### src/rtl/regbank_write_arbiter.sv
// regbank_write_arbiter: initialises a 32-entry register bank, then round-robin arbitrates two write requesters onto it
module regbank_write_arbiter #(
   parameter int N = 64,
   parameter logic [N-1:0] INIT_VALUE = '0
) (
   input  logic         clk,
   input  logic         rst_n,
   input  logic         a_valid,
   input  logic [4:0]   a_reg,
   input  logic [N-1:0] a_data,
   output logic         a_ready,
   input  logic         b_valid,
   input  logic [4:0]   b_reg,
   input  logic [N-1:0] b_data,
   output logic         b_ready,
   output logic         rf_we,
   output logic [4:0]   rf_waddr,
   output logic [N-1:0] rf_wdata,
   output logic         init_done
);
   typedef enum logic {INIT, RUN} state_t;
   state_t       r_state;
   logic [4:0]   r_idx;
   logic         r_prio;
   logic         r_we;
   logic [4:0]   r_waddr;
   logic [N-1:0] r_wdata;
   logic         r_init_done;
   logic         w_run;
   logic         w_a_grant;
   logic         w_b_grant;
   assign w_run = r_state == RUN;
   assign w_a_grant = w_run && a_valid && (!b_valid || !r_prio);
   assign w_b_grant = w_run && b_valid && (!a_valid || r_prio);
   assign a_ready = w_a_grant;
   assign b_ready = w_b_grant;
   assign rf_we = r_we;
   assign rf_waddr = r_waddr;
   assign rf_wdata = r_wdata;
   assign init_done = r_init_done;
   // sequencer: sweep every register with INIT_VALUE, then forward one granted write per cycle, x0 writes suppressed
   always_ff @(posedge clk or negedge rst_n) begin
      if (!rst_n) begin
         r_state <= INIT;
         r_idx <= '0;
         r_prio <= 1'b0;
         r_we <= 1'b0;
         r_waddr <= '0;
         r_wdata <= '0;
         r_init_done <= 1'b0;
      end else if (!w_run) begin
         r_we <= 1'b1;
         r_waddr <= r_idx;
         r_wdata <= INIT_VALUE;
         r_idx <= r_idx + 5'd1;
         if (r_idx == 5'd31) begin
            r_state <= RUN;
            r_init_done <= 1'b1;
         end
      end else if (w_a_grant) begin
         r_we <= a_reg != 5'd0;
         r_waddr <= a_reg;
         r_wdata <= a_data;
         r_prio <= 1'b1;
      end else if (w_b_grant) begin
         r_we <= b_reg != 5'd0;
         r_waddr <= b_reg;
         r_wdata <= b_data;
         r_prio <= 1'b0;
      end else begin
         r_we <= 1'b0;
      end
   end
endmodule

### config.mk
export PLATFORM = asap7
export DESIGN_NAME = regbank_write_arbiter
export DESIGN_NICKNAME = d
export VERILOG_FILES = /design/src/rtl/regbank_write_arbiter.sv
export SDC_FILE = /design/constraint.sdc
export NUM_CORES = 1
export LEC_CHECK = 0
export BUFFER_PORTS_ARGS = -buffer_cell BUFx4_ASAP7_75t_R
export CORE_UTILIZATION = 25
export CORNER = TC
export CTS_BUF_LIST = BUFx16f_ASAP7_75t_R
export DETAILED_ROUTE_END_ITERATION = 8
export PLACE_DENSITY = 0.45
export SLEW_MARGIN = 0
export SYNTH_ARGS = -nofsm -noshare
export SYNTH_HDL_FRONTEND = slang
export SYNTH_SLANG_ARGS = --single-unit
### constraint.sdc
# times in ps, capacitances in fF
create_clock -name clk -period 524 [get_ports clk]
set_input_delay 78.6 -clock clk [delete_from_list [all_inputs] [get_ports clk]]
set_output_delay 78.6 -clock clk [all_outputs]
set_load 1 [all_outputs]
# Yosys cells after proc, flatten, opt, wreduce, memory -nomap -nowiden
# Index checks and enable logic that the tools add are counted.
# totals
regBits	78
inputBits	142
output_inout_bits	73
elab_cells	38
# classes
add_sub_neg	1
n_eq_ne	2
n_mux	13
bitwise_logic	1
reduce_logical	14
# ops
op	n
2-to-1 mux 64 bit	3
2-to-1 mux 5 bit	3
nonzero test 5 bit	2
2-to-1 mux 1 bit	7
adder 5 x 1 -> 5 bit (second input constant)	1
equality test 5 bit (second input constant)	1
logical AND 1 bit	4
AND reduction 2 bit	2
logical NOT 1 bit	3
!= test 3 bit (second input constant)	1
logical OR 1 bit	2
nonzero test 2 bit	1
NOT 1 bit	1

# Depth between registers and ports, before layout
# Gate-level depths: netlist of the first run.
# depth
ltp_word	6
mapped_depth	7
mapped_depth_nobuf	5

# Worst setup path before layout of the first run
# OpenSTA, ideal clock, no wires.
# synth_timing
path_kind	register -> output
startpoint	register r_state
endpoint	output b_ready
arrival_time_ps	175.6
required_time_ps	445.4
setup_slack_ps	269.8
path_stages_with_launch	6
n_path_buf	3
path_cell_list	DFFASRHQNx1 -> BUFx6f -> INVx1 -> BUFx3 -> BUFx3 -> AND2x2
# synth_between
elab_chain_cells	2
# synth_rtl
item	line	text
from (decl)	22	state_t r_state;
from (signal assigned)	44	r_state <= INIT;
from (signal assigned)	57	r_state <= RUN;
logical AND 1 bit (2 in series)	34	assign w_b_grant = w_run && b_valid && (!a_valid || r_prio);
to (decl)	15	output logic b_ready,
# No other way between the ends.

# Worst setup path after layout of the first run
# Same ends and word-level chain as after synthesis.

==> results of run 1 <==
## registers in the layout, indices dropped and copies added, names as in the netlist
| signal | cells |
|---|---|
| rf_wdata | 64 |
| r_idx | 5 |
| rf_waddr | 5 |
| init_done | 1 |
| r_prio | 1 |
| r_state | 1 |
| rf_we | 1 |
## routing by layer
layer,vias to the layer above,part of all wire,routed length [um],global-route usage
M3,340,0.44,897,0.128
M2,2999,0.41,820,0.150
M5,0,0.051,102,0.0250
M7,-,0,0,0
M6,0,0,0,0
M4,121,0.098,198,0.0350
M1,2058,-,-,-
## power breakdown
part           switching, uW  total, uW  leakage [uW]  internal (uW)
clock network           77.1        198       0.00496            121
registers               6.32        174        0.0139            167
logic                   63.1        163        0.0576            100
## per-stage QoR
| stage | total power, uW | utilization | area (um2) | cells | worst slack [ps] |
|---|---|---|---|---|---|
| 6_report | 535 | 0.358 | 101 | 887 | 112 |
| 5_1_grt | 555 | 0.358 | 101 | 887 | 97.4 |
| 4_1_cts | 541 | 0.358 | 101 | 887 | 109 |
| 3_5_place_dp | 341 | 0.346 | 97.9 | 872 | 162 |
| 3_3_place_gp | 341 | 0.346 | 97.9 | 872 | 159 |
| 2_1_floorplan | 267 | - | 75.4 | 566 | 270 |
## final cells by class
cell class,instances,share of cell area
Tap cell,124,0.0357
Sequential cell,78,0.292
Clock inverter,6,0.00375
Clock buffer,9,0.0285
Inverter,76,0.0334
Timing Repair Buffer,219,0.221
Tie cell,78,0.0337
Multi-Input combinational cell,297,0.352
## critical path: cells and delay by family, from the launching register on
family	cells	cell delay, ps
buf+inv	3	147
flops	1	87
simple gates	1	38
## cell families after synthesis
family	after synthesis	synth area share
buf+inv	113	0.0940
other cells	1	0.000608
compound gates	88	0.235
xor+xnor	4	0.00891
simple gates	205	0.251
flops	78	0.411
## path summary, 6_finish.rpt
kind	startpoint	to	slack, ps	depth (start not counted)
max	r_state	b_ready	112	4
min	rst_n	init_done	42	1
max reg2reg	r_state	rf_wdata[40]	168	4
min reg2reg	init_done	init_done	56	1
max in group asynchronous	rst_n	rf_wdata[20]	395	1
min in group clk	init_done	init_done	56	1
## cell usage in the layout (no fill, tap or decap), types with 4 or more instances in the layout
master	count
BUFx16f	9
TIEHIx1	78
INVx1	73
AO21x1	7
AND3x1	64
OAI22x1	4
BUFx3	4
INVx2	6
BUFx4	214
DFFASRHQNx1	78
OR2x2	66
OA31x2	64
AND2x2	67
AO22x1	4
## cell usage after synthesis
| cell | n | area (um2) |
|---|---|---|
| AND3x1 | 64 | 5.60 |
| AOI211x1 | 1 | 0.175 |
| OR2x2 | 66 | 5.77 |
| AND2x2 | 67 | 5.86 |
| OR3x1 | 2 | 0.175 |
| AO21x1 | 7 | 0.612 |
| OAI21x1 | 3 | 0.350 |
| DFFASRHQNx1 | 78 | 29.6 |
| OAI22x1 | 4 | 0.583 |
| BUFx2 | 25 | 1.82 |
| XNOR2x2 | 1 | 0.160 |
| OA21x2 | 2 | 0.204 |
| AO22x1 | 4 | 0.525 |
| OR3x2 | 1 | 0.102 |
| INVx2 | 3 | 0.175 |
| INVx1 | 73 | 3.19 |
| OA31x2 | 64 | 14.0 |
| NAND2x1 | 1 | 0.0875 |
| AO211x2 | 1 | 0.233 |
| TIEHIx1 | 1 | 0.0437 |
| OA211x2 | 1 | 0.117 |
| BUFx6f | 9 | 1.31 |
| BUFx3 | 3 | 0.262 |
| XOR2x2 | 3 | 0.481 |
| OR5x1 | 3 | 0.350 |
| NOR2x1 | 1 | 0.0875 |
| AO221x1 | 1 | 0.146 |
==> flow_summary.yaml, run 1 <==
timing:
  finalSetupTns_ps: 0
  hold_slack_ps: 42.3
  hold_violations: 0
  rsz0062_at_grt: "no"
  fmax_mhz: 2430
  maxSlewViolCount: 0
  worstMarginPinSlew_ps: 259
  max_slew_margin: 0.190
  post-route-period-util: 0.786
  setup_violations: 0
  clock_skew_ps: 3.51
  fin_crit_ps: 412
layout:
  seq_area_um2: 29.6
  nFillCells: 1363
  multi_input_area_um2: 35.6
  syn2layout_area_growth_pct: 40.6
  drive_gt1_frac: 0.581
  fin_nets: 901
  diodes: 0
drt:
  dr.pass1.iters: 3
  wl_per_cell_um: 2.28
  wirelength_mm: 2.02
  num_vias: 5518
  ant_nets: 0
  dr.first_iter.drc_count: 98
  vias_per_cell: 6.22
  drc: 0
worst_setup_path:
  path_cells: "INVx2 > BUFx3 > AND2x2 > BUFx4"
  crit_path_end_kind: "primary output"
  slowest_delay_ps: 87
  required_ps: 445
  cp_max_fo: 27
  path_class: "reg -> out"
  crit_slowest_cell: "DFFASRHQNx1"
  arrival_ps: 333
  cp-start-kind: "register"
placed_design:
  place.gp.congestion: 0.534
  io_buffers: 214
  dp_hpwl_mm: 1.43
pwr:
  vdd_drop_max_mv: 2.28
  p_per_area_nw_per_um2: 5290
  leakagePower_uw: 0.0765
clocking:
  cts_tree: "built"
  postCtsSetupBuffers: 0
  ctsRootBufferMaster: "BUFx16f"
  path_clk_slew_ps: 12
  holdBufCountCts: 0
  cts_sinks: 78
  cts_buffers: 9
  post_cts_resized: 0
  cts_buffer_depth: 2
  worstSkewPairLatency_ps: 48
  htreeDepth: 3
die:
  ios: 215
  die_w_um: 19.0
  rows: 62
  start_util: 0.254
  core_um2: 283
  die_area_um2: 360
  die_h_um: 19.0
synth:
  synth_seq_cells: 78
  synth-seq-area-share: 0.411
  yosys_warnings: 1
  syn_area_um2: 72.0
  synth_cells: 489
  synth.distinct_cells: 27
  avgSynthCellArea_um2: 0.147
grt:
  grt_pass1_vias: 5485
  grt_max_degree: 79
  gr-total-overflow: 0
  grt_pass1_wl_mm: 3.06
  track_usage: 0.0686
job:
  maxCapViolCount: 0
worst_hold_path:
  hold_class: "in -> async"
status:
  outcome: "finished, final reports clean"
Note: power is estimated with default switching activity, not from simulation.
==> run 2, diff against run 1 <==
Settings changed: PLACE_DENSITY 0.45 to 0.46.
Clock period 524 ps to 350 ps, I/O delays scaled along.
==> flow_summary.yaml, run 2 (synthesized netlist as in run 1, its figures left out) <==
clocking:
  ctsRootBufferMaster: "BUFx16f"
  path_clk_slew_ps: 12
  holdBufCountCts: 0
  cts_tree: "built"
  worstSkewPairLatency_ps: 47
  htreeDepth: 3
  cts_sinks: 78
  cts_buffers: 9
  cts_buffer_depth: 2
pwr:
  vdd_drop_max_mv: 3.30
  p_per_area_nw_per_um2: 7820
  power_uw: 799
  leakagePower_uw: 0.0787
die:
  die_h_um: 19.0
  core_um2: 283
  ios: 215
  rows: 62
  die_w_um: 19.0
  die_area_um2: 360
  start_util: 0.254
timing:
  setup_violations: 0
  clock_skew_ps: 2.92
  fmax_mhz: 3000
  fin_crit_ps: 334
  finalSetupTns_ps: 0
  maxSlewViolCount: 0
  max_slew_margin: 0.340
  worstMarginPinSlew_ps: 211
  hold_violations: 0
  rsz0062_at_grt: "no"
  post-route-period-util: 0.953
worst_setup_path:
  crit_start: "r_state"
  rrSetupSlack_ps: 56
  worstReg2RegStart: "r_state"
  crit_path_end_kind: "primary output"
  cp_max_fo: 51
  arrival_ps: 281
  rr_endpoint: "rf_wdata[11]"
  path_class: "reg -> out"
  cp-start-kind: "register"
  reg2regPathDepth: 4
  required_ps: 298
layout:
  layout_common_cells: "214 x BUFx4, 78 x DFFASRHQNx1, 78 x TIEHIx1, 73 x INVx1, 67 x AND2x2"
  drive_gt1_frac: 0.583
  diodes: 0
  largest_reg_flops: 64
  fin_nets: 905
  syn2layout_area_growth_pct: 41.9
  layout_commonest_cell: "BUFx4"
drt:
  ant_nets: 0
  dr.pass1.iters: 3
  vias_per_cell: 6.07
  wl_per_cell_um: 2.20
  drc: 0
  num_vias: 5413
  m4WireLength_um: 196
  m2_length_um: 817
  wl_m3_um: 825
  wirelength_mm: 1.97
  dr.first_iter.drc_count: 63
grt:
  grt_max_degree: 79
  grt_pass1_wl_mm: 3.07
  grt.m2_usage: 0.152
  track_usage: 0.0677
  grt_pass1_vias: 5615
  gr-total-overflow: 0
  grtUsagem4: 0.0343
  top_usage_layer: "M2"
  grtUsagem3: 0.119
placed_design:
  dp_hpwl_mm: 1.44
  io_buffers: 214
  place.gp.congestion: 0.544
job:
  maxCapViolCount: 0
status:
  outcome: "finished, final reports clean"
worst_hold_path:
  hold_class: "in -> async"
[run 2: area by class of cell]
cell class / count / area, um2
sequential: 78 / 29.6
fill: 1394 / 181
multi-input combinational: 297 / 35.6
timing repair buffer: 223 / 23.2
clock inverter: 7 / 0.423
inverter: 76 / 3.40
clock buffer: 9 / 2.89
tap: 124 / 3.62
tie: 78 / 3.41
[run 2: worst max-delay path, stage by stage (launching register included)]
cell and delay (ps):
DFFASRHQNx1 89, INVx3 38, BUFx24 41, AND2x2 31, BUFx4 26
[run 2: repair_timing]
item	in CTS	in global routing
setup buffers	0	0
resized for setup	0	1
setup endpoints to repair	0	1
[run 2: worst max path at each step]
stage,end,cells past startpoint
6_report,b_ready,4
5_1_grt,b_ready,4
4_1_cts,b_ready,4
3_5_place_dp,rf_wdata[21],4
3_3_place_gp,rf_wdata[14],4
2_1_floorplan,rf_wdata[43],6
[run 2: stage by stage]
step | area (um2) | util | hold slack (ps) | instances | setup WS (ps)
floorplan | 75.4 | - | 31.3 | 566 | 114
global placement | 98.8 | 0.349 | 59.5 | 876 | 59.8
detailed placement | 98.8 | 0.349 | 58.8 | 876 | 53.5
CTS | 102 | 0.361 | 37.3 | 892 | 7.25
global route | 102 | 0.361 | 44.3 | 892 | 1.93
finish | 102 | 0.361 | 35.7 | 892 | 16.4
[run 2: per-layer routing]
metal | part of all wire | vias up
M2 | 0.42 | 2896
M5 | 0.064 | 2
M3 | 0.42 | 325
M7 | 0 | -
M1 | - | 2067
M4 | 0.10 | 123
M6 | 0 | 0
[run 2: where the power goes]
part / switching, uW / internal [uW] / total [uW]
Sequential: 9.52 / 250 / 260
Combinational: 94.5 / 150 / 245
Clock: 113 / 181 / 294
Total: 217 / 582 / 799
==> run 3, diff against run 2 <==
Settings changed: PLACE_DENSITY 0.46 to 0.45.
Clock period 350 ps to 370 ps, I/O delays scaled along.
==> flow_summary.yaml, run 3 (synthesized netlist as in run 1, its figures left out) <==
timing:
  hold_violations: 0
  finalSetupTns_ps: 0
  rsz0062_at_grt: "no"
  worstMarginPinSlew_ps: 225
  clock_skew_ps: 3.94
  fmax_mhz: 3000
  maxSlewViolCount: 0
  max_slew_margin: 0.297
  setup_violations: 0
  fin_crit_ps: 333
  post-route-period-util: 0.901
clocking:
  cts_buffer_depth: 2
  cts_tree: "built"
  holdBufCountCts: 0
  cts_sinks: 78
  worstSkewPairLatency_ps: 49
  ctsRootBufferMaster: "BUFx16f"
  post_cts_resized: 0
  htreeDepth: 3
  postCtsSetupBuffers: 0
  path_clk_slew_ps: 13
  cts_buffers: 9
grt:
  gr-total-overflow: 0
  track_usage: 0.0669
  grt_max_degree: 79
  grt_pass1_wl_mm: 3.05
  grt_pass1_vias: 5557
drt:
  ant_nets: 0
  dr.pass1.iters: 3
  num_vias: 5497
  drc: 0
  vias_per_cell: 6.17
  wirelength_mm: 1.99
  wl_per_cell_um: 2.24
  dr.first_iter.drc_count: 75
layout:
  layout_common_cells: "214 x BUFx4, 78 x DFFASRHQNx1, 78 x TIEHIx1, 73 x INVx1, 67 x AND2x2"
  largest_reg_flops: 64
  drive_gt1_frac: 0.583
  layout_commonest_cell: "BUFx4"
  syn2layout_area_growth_pct: 41.1
  fin_nets: 905
  utilization: 0.359
  diodes: 0
worst_setup_path:
  path_class: "reg -> out"
  crit_slowest_cell: "DFFASRHQNx1"
  path_cells: "AO211x2 > INVx2 > BUFx3 > BUFx4"
  slowest_delay_ps: 87
  cp_max_fo: 34
  arrival_ps: 278
  required_ps: 315
  cp-start-kind: "register"
  crit_path_end_kind: "primary output"
placed_design:
  io_buffers: 214
  dp_hpwl_mm: 1.46
  place.gp.congestion: 0.536
pwr:
  vdd_drop_max_mv: 2.95
  leakagePower_uw: 0.0771
  p_per_area_nw_per_um2: 7450
job:
  maxCapViolCount: 0
status:
  outcome: "finished, final reports clean"
die:
  die_area_um2: 360
  start_util: 0.254
  die_w_um: 19.0
  ios: 215
  rows: 62
  core_um2: 283
  die_h_um: 19.0
worst_hold_path:
  hold_class: "in -> async"
run 3: final timing paths:
check                           startpoint            to  slack, ps  depth (start not counted)
worst max register to register     r_state  rf_wdata[11]         79                          4
worst max-delay path               r_state       a_ready         37                          4
worst min-delay path                 rst_n  rf_wdata[44]         30                          1
max in group asynchronous            rst_n  rf_wdata[11]        270                          1
worst min register to register   init_done     init_done         57                          1
min in group clk                  b_reg[0]   rf_waddr[0]         47                          3
run 3: metrics by stage:
stage / instance area [um2] / worst slack (ps) / hold slack, ps / std cells / power [uW]
floorplan: 75.4 / 134 / 34.3 / 566 / 379
global placement: 98.3 / 89.1 / 56.8 / 876 / 483
detailed placement: 98.3 / 86.2 / 55.6 / 876 / 484
CTS: 102 / 30.4 / 42.9 / 891 / 766
global route: 102 / 22.0 / 42.2 / 891 / 784
finish: 102 / 36.7 / 30.2 / 891 / 757
run 3: area by class of cell:
cell class                 count  area, um2
tie                           78       3.41
inverter                      76       3.38
timing repair buffer         223       22.7
multi-input combinational    297       35.6
clock buffer                   9       2.89
fill                        1365        181
sequential                    78       29.6
tap                          124       3.62
clock inverter                 6      0.379
run 3: metal layers:
layer | vias to the layer above | global-route usage | wire length, um
M1 | 2066 | - | -
M3 | 331 | 0.122 | 869
M4 | 108 | 0.0318 | 187
M2 | 2992 | 0.152 | 829
M6 | 0 | 0 | 0
M5 | 0 | 0.0247 | 105
M7 | - | 0 | 0
run 3: where the power goes:
part           switching [uW]  leakage [uW]  internal, uW  total (uW)
Combinational            89.8        0.0582           142         232
Sequential               8.86        0.0139           237         246
Clock                     108       0.00496           171         279
Total                     207        0.0771           550         757
run 3: worst max-delay path, delay by kind of cell, from the launching register on:
kind	cells	cell delay, ps
compound gates	1	39
buf+inv	3	100
flops	1	87
